`src/rtl/mac_result_reader_if.sv`:
```
// ============================================================================
// Module      : mac_result_reader_if
// Description : Bundle of the MAC shadow inputs and the byte-stream output
//               handshake of mac_result_reader.
// Revision    : 1.0 - initial release
// ============================================================================
`default_nettype none

interface mac_result_reader_if;
    logic        ena;
    logic [40:0] mac_out;
    logic [7:0]  byte_out;
    logic        byte_valid;
    logic        byte_ready;
    logic        frame_last;
    logic        overflow;

    // Environment side: drives the MAC shadow signals and the consumer ready
    modport master (
        output ena, mac_out, byte_ready,
        input  byte_out, byte_valid, frame_last, overflow
    );

    // Reader side
    modport slave (
        input  ena, mac_out, byte_ready,
        output byte_out, byte_valid, frame_last, overflow
    );
endinterface

`default_nettype wire

```
`src/rtl/mac_result_reader.sv`:
```
// ============================================================================
// Module      : mac_result_reader
// Description : Shadows the MAC enable stream, captures each completed 41-bit
//               accumulation into a small FIFO and streams it out LSB first
//               as bytes over a valid/ready port. Drops are flagged in a
//               sticky overflow bit.
//               Optional macro MAC_READER_HDR_EN prefixes every frame with a
//               header byte {4'hA, seq[3:0]}.
// Revision    : 1.0 - initial release
// ============================================================================
`default_nettype none

module mac_result_reader #(
    parameter int COUNT = 4,   // products per accumulation, 1..16
    parameter int DEPTH = 2    // result FIFO entries, power of two
) (
    input  wire logic          clk,
    input  wire logic          rst_n,
    mac_result_reader_if.slave bus
);

    localparam int AW = (DEPTH > 1) ? $clog2(DEPTH) : 1;
    localparam int CW = $clog2(DEPTH + 1);
`ifdef MAC_READER_HDR_EN
    localparam logic [2:0] C_LAST_IDX = 3'd6;
`else
    localparam logic [2:0] C_LAST_IDX = 3'd5;
`endif
    localparam logic [3:0]    C_CNT_LAST = 4'(COUNT - 1);
    localparam logic [AW-1:0] C_PTR_LAST = AW'(DEPTH - 1);
    localparam logic [CW-1:0] C_FULL     = CW'(DEPTH);

    logic [3:0]    r_cnt;
    logic          r_cap_pend;
    logic [40:0]   r_mem [DEPTH];
    logic [AW-1:0] r_wr_ptr;
    logic [AW-1:0] r_rd_ptr;
    logic [CW-1:0] r_count;
    logic [2:0]    r_idx;
    logic          r_overflow;
`ifdef MAC_READER_HDR_EN
    logic [3:0]    r_seq;
`endif

    logic          w_empty;
    logic          w_full;
    logic          w_xfer;
    logic          w_pop;
    logic          w_push;
    logic [40:0]   w_head;
    logic [7:0]    w_byte;

    assign w_empty = (r_count == '0);
    assign w_full  = (r_count == C_FULL);
    assign w_xfer  = !w_empty && bus.byte_ready;
    assign w_pop   = w_xfer && (r_idx == C_LAST_IDX);
    // A pop of the final byte frees the slot in the same cycle, so a push
    // into a full FIFO still succeeds when it coincides with that pop.
    assign w_push  = r_cap_pend && (!w_full || w_pop);
    assign w_head  = r_mem[r_rd_ptr];

    // Shadow the MAC product counter; flag the cycle after a completed result
    always_ff @(posedge clk or negedge rst_n) begin
        if (!rst_n) begin
            r_cnt      <= 4'd0;
            r_cap_pend <= 1'b0;
        end else begin
            r_cap_pend <= 1'b0;
            if (bus.ena) begin
                if (r_cnt == C_CNT_LAST) begin
                    r_cnt      <= 4'd0;
                    r_cap_pend <= 1'b1;
                end else begin
                    r_cnt <= r_cnt + 4'd1;
                end
            end
        end
    end

    // Result storage; contents need no reset because r_count gates them
    always_ff @(posedge clk) begin
        if (w_push) begin
            r_mem[r_wr_ptr] <= bus.mac_out;
        end
    end

    // FIFO pointers and occupancy
    always_ff @(posedge clk or negedge rst_n) begin
        if (!rst_n) begin
            r_wr_ptr <= '0;
            r_rd_ptr <= '0;
            r_count  <= '0;
        end else begin
            if (w_push) begin
                r_wr_ptr <= (r_wr_ptr == C_PTR_LAST) ? '0 : r_wr_ptr + AW'(1);
            end
            if (w_pop) begin
                r_rd_ptr <= (r_rd_ptr == C_PTR_LAST) ? '0 : r_rd_ptr + AW'(1);
            end
            case ({w_push, w_pop})
                2'b10:   r_count <= r_count + CW'(1);
                2'b01:   r_count <= r_count - CW'(1);
                default: r_count <= r_count;
            endcase
        end
    end

    // Byte index within the current frame
    always_ff @(posedge clk or negedge rst_n) begin
        if (!rst_n) begin
            r_idx <= 3'd0;
        end else if (w_xfer) begin
            r_idx <= (r_idx == C_LAST_IDX) ? 3'd0 : r_idx + 3'd1;
        end
    end

    // Sticky drop flag: a completed result found no free slot
    always_ff @(posedge clk or negedge rst_n) begin
        if (!rst_n) begin
            r_overflow <= 1'b0;
        end else if (r_cap_pend && w_full && !w_pop) begin
            r_overflow <= 1'b1;
        end
    end

`ifdef MAC_READER_HDR_EN
    // Frame sequence number, advanced after each frame's final byte
    always_ff @(posedge clk or negedge rst_n) begin
        if (!rst_n) begin
            r_seq <= 4'd0;
        end else if (w_pop) begin
            r_seq <= r_seq + 4'd1;
        end
    end

    // Select the header or the data byte addressed by the frame index
    always_comb begin
        w_byte = 8'h00;
        case (r_idx)
            3'd0:    w_byte = {4'hA, r_seq};
            3'd1:    w_byte = w_head[7:0];
            3'd2:    w_byte = w_head[15:8];
            3'd3:    w_byte = w_head[23:16];
            3'd4:    w_byte = w_head[31:24];
            3'd5:    w_byte = w_head[39:32];
            3'd6:    w_byte = {7'b0, w_head[40]};
            default: w_byte = 8'h00;
        endcase
    end
`else
    // Select the data byte addressed by the frame index
    always_comb begin
        w_byte = 8'h00;
        case (r_idx)
            3'd0:    w_byte = w_head[7:0];
            3'd1:    w_byte = w_head[15:8];
            3'd2:    w_byte = w_head[23:16];
            3'd3:    w_byte = w_head[31:24];
            3'd4:    w_byte = w_head[39:32];
            3'd5:    w_byte = {7'b0, w_head[40]};
            default: w_byte = 8'h00;
        endcase
    end
`endif

    // Outputs are forced to zero while empty so stale storage never leaks out
    assign bus.byte_out   = w_empty ? 8'h00 : w_byte;
    assign bus.byte_valid = !w_empty;
    assign bus.frame_last = !w_empty && (r_idx == C_LAST_IDX);
    assign bus.overflow   = r_overflow;

endmodule

`default_nettype wire

```
`src/flat_wrapper.sv`:
```
// flat-port wrapper written by rule: the top's interface ports become plain ports
module mac_result_reader_flat 
#(
    parameter int COUNT = 4,                                      
    parameter int DEPTH = 2                                        
)
  (clk, rst_n, bus_ena, bus_mac_out, bus_byte_ready, bus_byte_out, bus_byte_valid, bus_frame_last, bus_overflow);
  mac_result_reader_if bus_i ();
  input  wire logic clk;
  input  wire logic rst_n;
  input wire logic [$bits(bus_i.ena)-1:0] bus_ena;
  input wire logic [$bits(bus_i.mac_out)-1:0] bus_mac_out;
  input wire logic [$bits(bus_i.byte_ready)-1:0] bus_byte_ready;
  output wire logic [$bits(bus_i.byte_out)-1:0] bus_byte_out;
  output wire logic [$bits(bus_i.byte_valid)-1:0] bus_byte_valid;
  output wire logic [$bits(bus_i.frame_last)-1:0] bus_frame_last;
  output wire logic [$bits(bus_i.overflow)-1:0] bus_overflow;
  assign bus_i.ena = bus_ena;
  assign bus_i.mac_out = bus_mac_out;
  assign bus_i.byte_ready = bus_byte_ready;
  assign bus_byte_out = bus_i.byte_out;
  assign bus_byte_valid = bus_i.byte_valid;
  assign bus_frame_last = bus_i.frame_last;
  assign bus_overflow = bus_i.overflow;
  mac_result_reader #(.COUNT(COUNT), .DEPTH(DEPTH)) u_core (.clk(clk), .rst_n(rst_n), .bus(bus_i));
endmodule
```
`config.mk`:
```
export PLATFORM = ihp-sg13g2
export DESIGN_NAME = mac_result_reader_flat
export DESIGN_NICKNAME = d
export VERILOG_FILES = /design/src/rtl/mac_result_reader_if.sv /design/src/rtl/mac_result_reader.sv /design/src/flat_wrapper.sv
export SDC_FILE = /design/constraint.sdc
export NUM_CORES = 1
export LEC_CHECK = 0
export BUFFER_PORTS_ARGS = -buffer_cell sg13g2_buf_2
export CAP_MARGIN = 15
export CORE_AREA = 20 20 131 216
export DETAILED_ROUTE_END_ITERATION = 8
export DIE_AREA = 0 0 151 236
export PLACE_DENSITY_LB_ADDON = 0.25
export SKIP_LAST_GASP = 1
export SYNTH_ARGS = -nofsm -noshare
export SYNTH_HDL_FRONTEND = slang
export SYNTH_SLANG_ARGS = --single-unit
```
`constraint.sdc`:
```
create_clock -name clk -period 1.6 [get_ports clk]
set_clock_uncertainty 0.2 [all_clocks]
set_input_delay 0.16 -clock clk [delete_from_list [all_inputs] [get_ports clk]]
set_output_delay 0.16 -clock clk [all_outputs]
set_load 0.1 [all_outputs]
```
==> flow_metrics.env, run 1 <==
export IMPL_core_area_um2=21300
export IMPL_ant_nets=0
export IMPL_slew_headroom_pct=89.5
export IMPL_cts_max_path_buffers=2
export IMPL_metal4WireLength_um=127
export IMPL_synth_area_um2=8420
export IMPL_fp_dieW_um=151
export IMPL_critPathRequiredTime_ns=1.24
export IMPL_crit_arrival_ns=1.37
export IMPL_dp_cells=480
export IMPL_synth_area_leaders="dfrbpq_1 (55%), mux2_1 (24%), buf_16 (4.3%)"
export IMPL_viasPerCell=5.41
export IMPL_drive_gt1_share_pct=22.1
export IMPL_min_period_ns=1.73
export IMPL_drc_errors=0
export IMPL_hp_start="u_core.bus.overflow"
export IMPL_grt_overflow=0
export IMPL_drv_fanout=1
export IMPL_ys_warn_count=1
export IMPL_powerDensity_nw_per_um2=1020
export IMPL_fin_area_um2=11600
export IMPL_wl_um=14800
export IMPL_fin_ws_ns=-0.128
export IMPL_grt_max_degree=17
export IMPL_cts_sinks=95
export IMPL_rr_endpoint="u_core.r_mem[0][14]"
export IMPL_cts_root_buf="buf_8"
export IMPL_p_leak_nw=706
export IMPL_crit_path_frequent_cell="buf_2"
export IMPL_clk_pin_slew_worst_paths_ns=0.03
export IMPL_maxCapViolations=0
export IMPL_tritoncts="built"
export IMPL_worstHoldEndpoint="u_core.bus.overflow"
export IMPL_firstDrtPassIters=4
export IMPL_endpoint_kind="primary output"
export IMPL_synth_seq_area_share_pct=55.2
export IMPL_pre_cts_ws_ns=0.0169
export IMPL_num_fill_cells=1129
export IMPL_critPathMaxFanout=4
export IMPL_rsz0062_at_grt="yes"
export IMPL_hold_depth=1
export IMPL_fin_nets=607
export IMPL_ir_drop_v=0.0160
export IMPL_vias=3035
export IMPL_gp_congestion=0.503
export IMPL_reg2regPathDepth=11
export IMPL_synth_top_area_share_pct=55.2
export IMPL_ff2ff_setup_slack_ns=-0.10
export IMPL_rows=51
export IMPL_grt_pass1_vias=3396
export IMPL_synthCells=336
export IMPL_wl_metal2_um=8420
export IMPL_area_growth_pct=38.1
export IMPL_crit_path_top_delay_cell="dfrbpq_2"
export IMPL_grt_use_total_pct=5.87
export IMPL_tap_cells=0
export IMPL_placed_cell_area_um2=9710
export IMPL_antennaDiodeCount=0
export IMPL_slowest_delay_ns=0.20
export IMPL_hpwl_um=11600
export IMPL_initial_utilization_pct=39.6
export IMPL_antenna_found_initial=0
export IMPL_stdcell_count=561
export IMPL_synth_cell_types=31
export IMPL_crit_path_start_kind="flop"
export IMPL_metal3_length_um=6260
export IMPL_die_h_um=236
export IMPL_finalMaxSlewViolations=0
export IMPL_dr_first_iter_drc_count=153
export IMPL_insertion_delay_ns=0.30
export IMPL_grt_pass1_wl_um=22600
export IMPL_crit_reg2reg_launch="u_core.r_idx[0]"
export IMPL_crit_type="reg -> out"
export IMPL_worstPathCellList="buf_2 -> buf_8 -> nand3b_1 -> buf_2 -> nand2b_1 -> and4_1 -> a21oi_2 -> buf_16"
export IMPL_io_pins=56
export IMPL_dieArea_um2=35600
export IMPL_cts_buffers=17
export IMPL_tightest_slew_ns=0.264
export IMPL_routedWlPerCell_um=26.4
export IMPL_status="finished, violations left"
export IMPL_final_period_utilization_pct=108
export IMPL_max_freq_mhz=579
export IMPL_violations="fanout limit, setup timing"
export IMPL_hold_class="reg -> reg"
export IMPL_avgSynthCellArea_um2=25.1
export IMPL_finalHoldViolCount=0
export IMPL_io_buffers=55
export IMPL_cts_htree_levels=4
export IMPL_finalSetupViolCount=79
export IMPL_synth_seq_cells=95
export IMPL_yosysTopAreaCell="dfrbpq_1"
-- cells in the mapped netlist --
master / number
nor3_2: 1
buf_4: 2
o21ai_1: 6
xor2_1: 4
a21o_1: 1
nor3_1: 2
mux4_1: 6
a21oi_1: 11
nor2b_1: 5
buf_8: 2
inv_1: 3
xnor2_1: 3
tiehi: 1
nor2_1: 6
or3_1: 1
nand3_1: 5
buf_1: 11
a22oi_1: 2
and2_1: 5
nand3b_1: 7
nand4_1: 1
or2_1: 3
and3_1: 6
nand2_1: 13
a221oi_1: 7
mux2_1: 110
dfrbpq_1: 95
nand2b_1: 4
and4_1: 1
buf_2: 4
buf_16: 8
-- report_power, final --
group          switching [mW]  internal, mW
Clock                   0.701          1.50
Combinational            1.87          2.57
Sequential              0.470          4.81
Total                    3.04          8.88
-- cells in the final DEF, fill, tap and decap left out, types with 2 or more instances in the layout --
cell type      netlist  layout
nand2b_1             4       4
a221oi_1             7       7
xor2_1               4       4
buf_2                4      56
nor2b_1              5       4
mux2_1             110     110
dfrbpq_1            95      92
nor2_1               6       5
dfrbpq_2             0       3
nand3b_1             7       7
a22oi_1              2       2
tiehi                1      82
dlygate4sd3_1        0      44
buf_4                2       5
mux4_1               6       6
a21oi_1             11       4
nor3_1               2       2
xnor2_1              3       3
nand3_1              5       5
buf_1               11      17
and2_1               5       4
buf_8                2      22
inv_1                3       3
or2_1                3       3
a21oi_2              0       7
buf_16               8      26
o21ai_1              6       6
nand2_1             13      13
and3_1               6       6
-- timing repair --
item                                    in CTS  in global routing
gates resized for setup                     20                 19
hold endpoints to repair                    93                  0
setup buffers                               10                  9
pin swaps                                   10                 15
endpoints found under the setup margin       8                 91
hold buffers                                44                  0
-- critical path, delay by kind of cell, from the launching register on --
family / cells / cell delay [ns]
AOI/OAI and AO/OA: 1 / 0.12
buffers and inverters: 4 / 0.41
DFF: 1 / 0.20
and+or+nand+nor: 3 / 0.34
-- through the flow --
stage	hold slack, ns	util [%]	TNS, ns	power (mW)
2_1_floorplan	0.0332	-	-0.139	8.05
3_3_place_gp	0.0753	45.6	0	9.27
6_report	0.0807	54.7	-6.18	11.9
4_1_cts	0.0854	53.4	-6.03	11.8
5_1_grt	0.0957	54.7	-13.04	12.4
3_5_place_dp	0.0764	45.6	0	9.32
-- routing by layer --
| layer | vias to the layer above | share of wire, % | global-route usage, % |
|---|---|---|---|
| Metal5 | - | 0 | 0 |
| Metal4 | 0 | 0.86 | 0 |
| Metal3 | 35 | 42 | 8.93 |
| Metal2 | 1345 | 57 | 15.2 |
| Metal1 | 1655 | - | - |
-- state kept, by name, indices dropped and copies added, names as in the netlist --
signal               count
u_core.r_mem            82
u_core.r_cnt             4
u_core.r_idx             3
u_core.r_count           2
u_core.bus.overflow      1
u_core.r_cap_pend        1
u_core.r_rd_ptr          1
u_core.r_wr_ptr          1
-- how the worst max path moves through the flow --
stage / from / to / slack, ns / depth (start not counted)
CTS: u_core.r_idx[0] / bus_byte_out[2] / -0.16 / 7
global placement: u_core.r_rd_ptr / bus_byte_out[2] / 0.02 / 5
global route: u_core.r_idx[0] / bus_byte_out[0] / -0.22 / 8
detailed placement: u_core.r_rd_ptr / bus_byte_out[2] / 0.02 / 5
floorplan: u_core.r_idx[0] / bus_byte_out[3] / -0.14 / 6
finish: u_core.r_idx[0] / bus_byte_out[0] / -0.13 / 8
-- final cells by class --
class	count	area (um2)	area share, %
multi-input combinational	210	3240	27.8
clock inverter	1	5.44	0.0468
timing repair buffer	153	2370	20.4
clock buffer	17	749	6.44
tie	82	595	5.11
inverter	3	18.1	0.156
sequential	95	4660	40.0
-- kinds of logic (layout without fill, tap and decap cells) --
logic type | Yosys count | after routing | share of synthesized area (%)
buffers and inverters | 30 | 174 | 6.78
flip-flops | 95 | 95 | 55.2
XOR/XNOR | 7 | 7 | 1.21
AO/OA/AOI/OAI | 27 | 27 | 3.45
AND/OR/NAND/NOR | 60 | 60 | 6.83
multiplexers | 116 | 116 | 26.4
other | 1 | 82 | 0.0862
Note: power is estimated with default switching activity, not from simulation.
==> inputs of run 2 (changes only) <==
- CORE_AREA: 20 20 131 216 -> 20 20 160 267
- DIE_AREA: 0 0 151 236 -> 0 0 180 287
==> run 2 against run 1 <==
Compared with the run above: the run still ends with fanout limit, setup timing unresolved; combinational power increased by 2%; flip-flop and latch count unchanged; fmax down 1.5%; via count rose by 1.0%; non-clock buffer count is 6 higher; register-to-register slack better by 0.14 ns; worst hold slack barely moved; cell count increased by 1.1%; global-route usage is 1.5 points lower; clock-buffer cell count unchanged.
==> flow_metrics.env, run 2 (synthesized netlist as in run 1, its figures left out) <==
export IMPL_cts_root_buf="buf_8"
export IMPL_placed_cell_area_um2=9840
export IMPL_fin_nets=613
export IMPL_final_cell_mix="mux2_1 (110), dfrbpq_1 (91), tiehi (82), buf_2 (58), dlygate4sd3_1 (44)"
export IMPL_timing_hold_ws_ns=0.0809
export IMPL_wl_um=15700
export IMPL_violations="fanout limit, setup timing"
export IMPL_finalMaxSlewViolations=0
export IMPL_crit_path_top_delay_cell="a221oi_1"
export IMPL_antennaDiodeCount=0
export IMPL_fin_area_um2=11800
export IMPL_critPathRequiredTime_ns=1.24
export IMPL_total_power_mw=12.0
export IMPL_ir_drop_v=0.00425
export IMPL_cts_sinks=95
export IMPL_rr_endpoint="u_core.r_mem[0][40]"
export IMPL_hold_class="reg -> reg"
export IMPL_cts_buffers=17
export IMPL_io_buffers=55
export IMPL_rsz0062_at_grt="yes"
export IMPL_routedWlPerCell_um=27.7
export IMPL_num_fill_cells=2129
export IMPL_firstDrtPassIters=4
export IMPL_hp_start="u_core.bus.overflow"
export IMPL_p_leak_nw=1480
export IMPL_ant_nets=0
export IMPL_maxCapViolations=0
export IMPL_crit_type="reg -> out"
export IMPL_powerDensity_nw_per_um2=1020
export IMPL_area_growth_pct=39.7
export IMPL_tritoncts="built"
export IMPL_final_common_cell="mux2_1"
export IMPL_antenna_found_initial=0
export IMPL_dr_first_iter_drc_count=118
export IMPL_viasPerCell=5.41
export IMPL_clk_pin_slew_worst_paths_ns=0.03
export IMPL_reg_top3="u_core.r_mem x82, u_core.r_cnt x4, u_core.r_idx x3"
export IMPL_grt_use_total_pct=4.34
export IMPL_vias=3066
export IMPL_finalHoldViolCount=0
export IMPL_critPathMaxFanout=8
export IMPL_gp_congestion=0.504
export IMPL_min_period_ns=1.76
export IMPL_final_period_utilization_pct=110
export IMPL_die_h_um=287
export IMPL_drive_gt1_share_pct=22.2
export IMPL_cts_max_path_buffers=2
export IMPL_dp_cells=491
export IMPL_largest_reg_flops=82
export IMPL_stdcell_count=567
export IMPL_status="finished, violations left"
export IMPL_hpwl_um=12800
export IMPL_initial_utilization_pct=24.9
export IMPL_grt_pass1_vias=3454
export IMPL_slowest_delay_ns=0.23
export IMPL_reg2regPathDepth=9
export IMPL_endpoint_kind="primary output"
export IMPL_crit_reg2reg_launch="u_core.r_idx[1]"
export IMPL_hold_depth=1
export IMPL_fp_dieW_um=180
export IMPL_grt_pass1_wl_um=24100
export IMPL_crit_arrival_ns=1.40
export IMPL_tightest_slew_ns=0.265
export IMPL_io_pins=56
export IMPL_max_freq_mhz=570
export IMPL_drv_fanout=1
export IMPL_insertion_delay_ns=0.30
export IMPL_rows=64
export IMPL_core_area_um2=33800
export IMPL_drc_errors=0
export IMPL_slew_headroom_pct=89.4
export IMPL_tap_cells=0
export IMPL_grt_overflow=0
export IMPL_cts_htree_levels=4
export IMPL_worstPathCellList="buf_8 -> buf_4 -> mux2_1 -> a221oi_1 -> a21oi_2 -> buf_16"
export IMPL_finalSetupViolCount=8
export IMPL_fin_ws_ns=-0.155
export IMPL_crit_path_start_kind="flop"
export IMPL_ff2ff_setup_slack_ns=0.04
export IMPL_worstHoldEndpoint="u_core.bus.overflow"
export IMPL_top_register="u_core.r_mem"
export IMPL_dieArea_um2=51700
export IMPL_grt_max_degree=17
-- run 2: area by class of cell --
type | instances | area (um2) | share of cell area (%)
Inverter | 3 | 18.1 | 0.154
Clock inverter | 1 | 5.44 | 0.0462
Tie cell | 82 | 595 | 5.06
Clock buffer | 17 | 749 | 6.37
Timing Repair Buffer | 159 | 2500 | 21.2
Multi-Input combinational cell | 210 | 3240 | 27.5
Sequential cell | 95 | 4660 | 39.6
-- run 2: how the worst max path moves through the flow --
stage / from / slack [ns] / end
floorplan: u_core.r_idx[0] / -0.14 / bus_byte_out[3]
global placement: u_core.r_idx[0] / 0.02 / bus_byte_out[4]
detailed placement: u_core.r_idx[0] / 0.01 / bus_byte_out[4]
CTS: u_core.r_rd_ptr / -0.20 / bus_byte_out[2]
global route: u_core.r_rd_ptr / -0.25 / bus_byte_out[4]
finish: u_core.r_rd_ptr / -0.16 / bus_byte_out[4]
-- run 2: metrics by stage --
step                      TNS (ns)  utilization, %  setup WS [ns]
after floorplan             -0.139               -         -0.139
after global placement           0            29.1         0.0167
after detailed placement         0            29.1         0.0117
after CTS                    -1.51            34.0         -0.198
after global routing         -2.81            34.8         -0.250
final                       -0.816            34.8         -0.155
-- run 2: what timing repair did --
action / in CTS / in global routing
hold buffers: 44 / 0
resized for setup: 27 / 22
setup buffers: 5 / 9
endpoints found under the setup margin: 8 / 79
pin swaps: 11 / 9
endpoints found under the hold margin: 93 / 0
-- run 2: where the power goes --
group	internal, mW	switching, mW	total (mW)
Combinational	2.61	1.92	4.54
Sequential	4.82	0.447	5.26
Clock	1.50	0.712	2.21
Total	8.93	3.08	12.0
-- run 2: layer usage --
| metal | global-route usage (%) | vias to the layer above | wire length (um) |
|---|---|---|---|
| Metal5 | 0 | - | 0 |
| Metal4 | 0 | 0 | 239 |
| Metal3 | 6.67 | 34 | 6790 |
| Metal2 | 11.3 | 1358 | 8690 |
| Metal1 | - | 1674 | - |
-- run 2: worst max-delay path: cells and delay by family (launching register included) --
family / cells / cell delay [ns]
AOI/OAI and AO/OA: 2 / 0.40
buffers and inverters: 3 / 0.34
DFF: 1 / 0.19
muxes: 1 / 0.17
==> inputs of run 3 (changes only) <==
- CORE_AREA: 20 20 160 267 -> 24 24 164 271
- DIE_AREA: 0 0 180 287 -> 0 0 188 295
- clock period: 1.6 -> 1.55 ns (I/O delays scaled with it)
==> run 3 against run 2 <==
Compared with the run above: the flow still finishes with violations (fanout limit, setup timing); utilization rose by 0.93 points; flip-flop and latch count did not move; die area rose by 7.4%; critical path type unchanged; critical path depth did not move; clock-buffer cell count did not move; via count rose by 0.29%; critical endpoint is now bus_byte_out[2].
==> flow_metrics.env, run 3 (synthesized netlist as in run 1, its figures left out) <==
export IMPL_endpoint_kind="primary output"
export IMPL_grt_overflow=0
export IMPL_grt_max_degree=17
export IMPL_die_h_um=295
export IMPL_cts_sinks=95
export IMPL_dieArea_um2=55500
export IMPL_drv_fanout=1
export IMPL_crit_arrival_ns=1.32
export IMPL_crit_type="reg -> out"
export IMPL_wl_um=16400
export IMPL_largest_reg_flops=82
export IMPL_rows=64
export IMPL_cts_buffers=17
export IMPL_io_buffers=55
export IMPL_fin_ws_ns=-0.123
export IMPL_p_leak_nw=1460
export IMPL_critPathRequiredTime_ns=1.19
export IMPL_final_period_utilization_pct=108
export IMPL_top_register="u_core.r_mem"
export IMPL_antenna_found_initial=0
export IMPL_drive_gt1_share_pct=23.4
export IMPL_dr_first_iter_drc_count=118
export IMPL_crit_path_start_kind="flop"
export IMPL_slew_headroom_pct=91.3
export IMPL_powerDensity_nw_per_um2=1040
export IMPL_finalMaxSlewViolations=0
export IMPL_initial_utilization_pct=24.9
export IMPL_cts_htree_levels=4
export IMPL_maxCapViolations=0
export IMPL_violations="fanout limit, setup timing"
export IMPL_timing_hold_ws_ns=0.0847
export IMPL_max_freq_mhz=598
export IMPL_gp_congestion=0.499
export IMPL_routedWlPerCell_um=28.8
export IMPL_postLayoutCoreUtil_pct=35.8
export IMPL_viasPerCell=5.40
export IMPL_rsz0062_at_grt="yes"
export IMPL_critPathMaxFanout=7
export IMPL_io_pins=56
export IMPL_area_growth_pct=43.4
export IMPL_drc_errors=0
export IMPL_firstDrtPassIters=4
export IMPL_finalHoldViolCount=0
export IMPL_cts_max_path_buffers=2
export IMPL_fp_dieW_um=188
export IMPL_reg_top3="u_core.r_mem x82, u_core.r_cnt x4, u_core.r_idx x3"
export IMPL_tightest_slew_ns=0.218
export IMPL_finalSetupViolCount=12
export IMPL_stdcell_count=569
export IMPL_dp_cells=496
export IMPL_core_area_um2=33800
export IMPL_clk_pin_slew_worst_paths_ns=0.03
export IMPL_insertion_delay_ns=0.30
export IMPL_grt_use_total_pct=4.11
export IMPL_fin_nets=615
export IMPL_setup_tns_ns=-0.882
export IMPL_hold_class="reg -> reg"
export IMPL_hpwl_um=13500
export IMPL_tritoncts="built"
export IMPL_ant_nets=0
export IMPL_final_common_cell="mux2_1"
export IMPL_status="finished, violations left"
export IMPL_cts_root_buf="buf_8"
export IMPL_tap_cells=0
export IMPL_antennaDiodeCount=0
export IMPL_grt_pass1_wl_um=24500
export IMPL_final_cell_mix="mux2_1 (110), dfrbpq_1 (92), tiehi (82), buf_2 (55), dlygate4sd3_1 (44)"
export IMPL_ir_drop_v=0.0121
export IMPL_min_period_ns=1.67
export IMPL_total_power_mw=12.6
export IMPL_vias=3075
export IMPL_grt_pass1_vias=3393
-- run 3: cell count changes in the layout (fill, tap and decap cells not counted), sizes merged --
| cell | delta |
|---|---|
| buf | +2 |
-- run 3: cell type report --
type | count | area, um2
Fill cell | 2110 | 21700
Sequential cell | 95 | 4660
Multi-Input combinational cell | 210 | 3250
Timing Repair Buffer | 161 | 2800
Clock buffer | 17 | 749
Tie cell | 82 | 595
Inverter | 3 | 18.1
Clock inverter | 1 | 5.44
-- run 3: worst max-delay path: stages, from the launching register on --
cell,delay [ns]
dfrbpq_2,0.27
buf_8,0.12
buf_4,0.11
mux4_1,0.23
nand2_1,0.07
a21oi_2,0.11
buf_16,0.12
-- run 3: layer usage --
layer,wire (um),GRT usage (%),vias up
Metal2,9430,11.1,1353
Metal5,0,0,-
Metal4,173,0,0
Metal1,-,-,1694
Metal3,6800,5.99,28
-- run 3: stage by stage --
step	cell area [um2]	worst slack, ns
2_1_floorplan	9060	-0.184
3_3_place_gp	9860	0.0265
3_5_place_dp	9860	0.0509
4_1_cts	11400	-0.164
5_1_grt	12100	-0.210
6_report	12100	-0.123
-- run 3: what timing repair did --
action,4_1_cts,5_1_grt
pin swaps,10,18
hold buffers,44,0
resized for setup,18,51
setup buffers,1,10
endpoints found under the hold margin,96,0
setup endpoints to repair,8,66
-- run 3: final timing paths --
path	cells after the start	endpoint	slack [ns]	from
worst max-delay path	6	bus_byte_out[2]	-0.12	u_core.r_rd_ptr
worst min-delay path	1	u_core.r_cap_pend	0.08	u_core.r_cnt[2]
worst max register to register	9	u_core.r_mem[1][24]	-0.01	u_core.r_idx[1]
worst min register to register	1	u_core.r_cap_pend	0.08	u_core.r_cnt[2]
max in group asynchronous	3	u_core.r_idx[0]	0.61	rst_n
min in group asynchronous	2	u_core.r_cnt[2]	0.26	rst_n
-- run 3: where the power goes --
group          switching, mW  total (mW)  internal, mW
sequential             0.523        5.49          4.97
clock                  0.739        2.29          1.55
combinational           1.97        4.80          2.84
total                   3.23        12.6          9.35
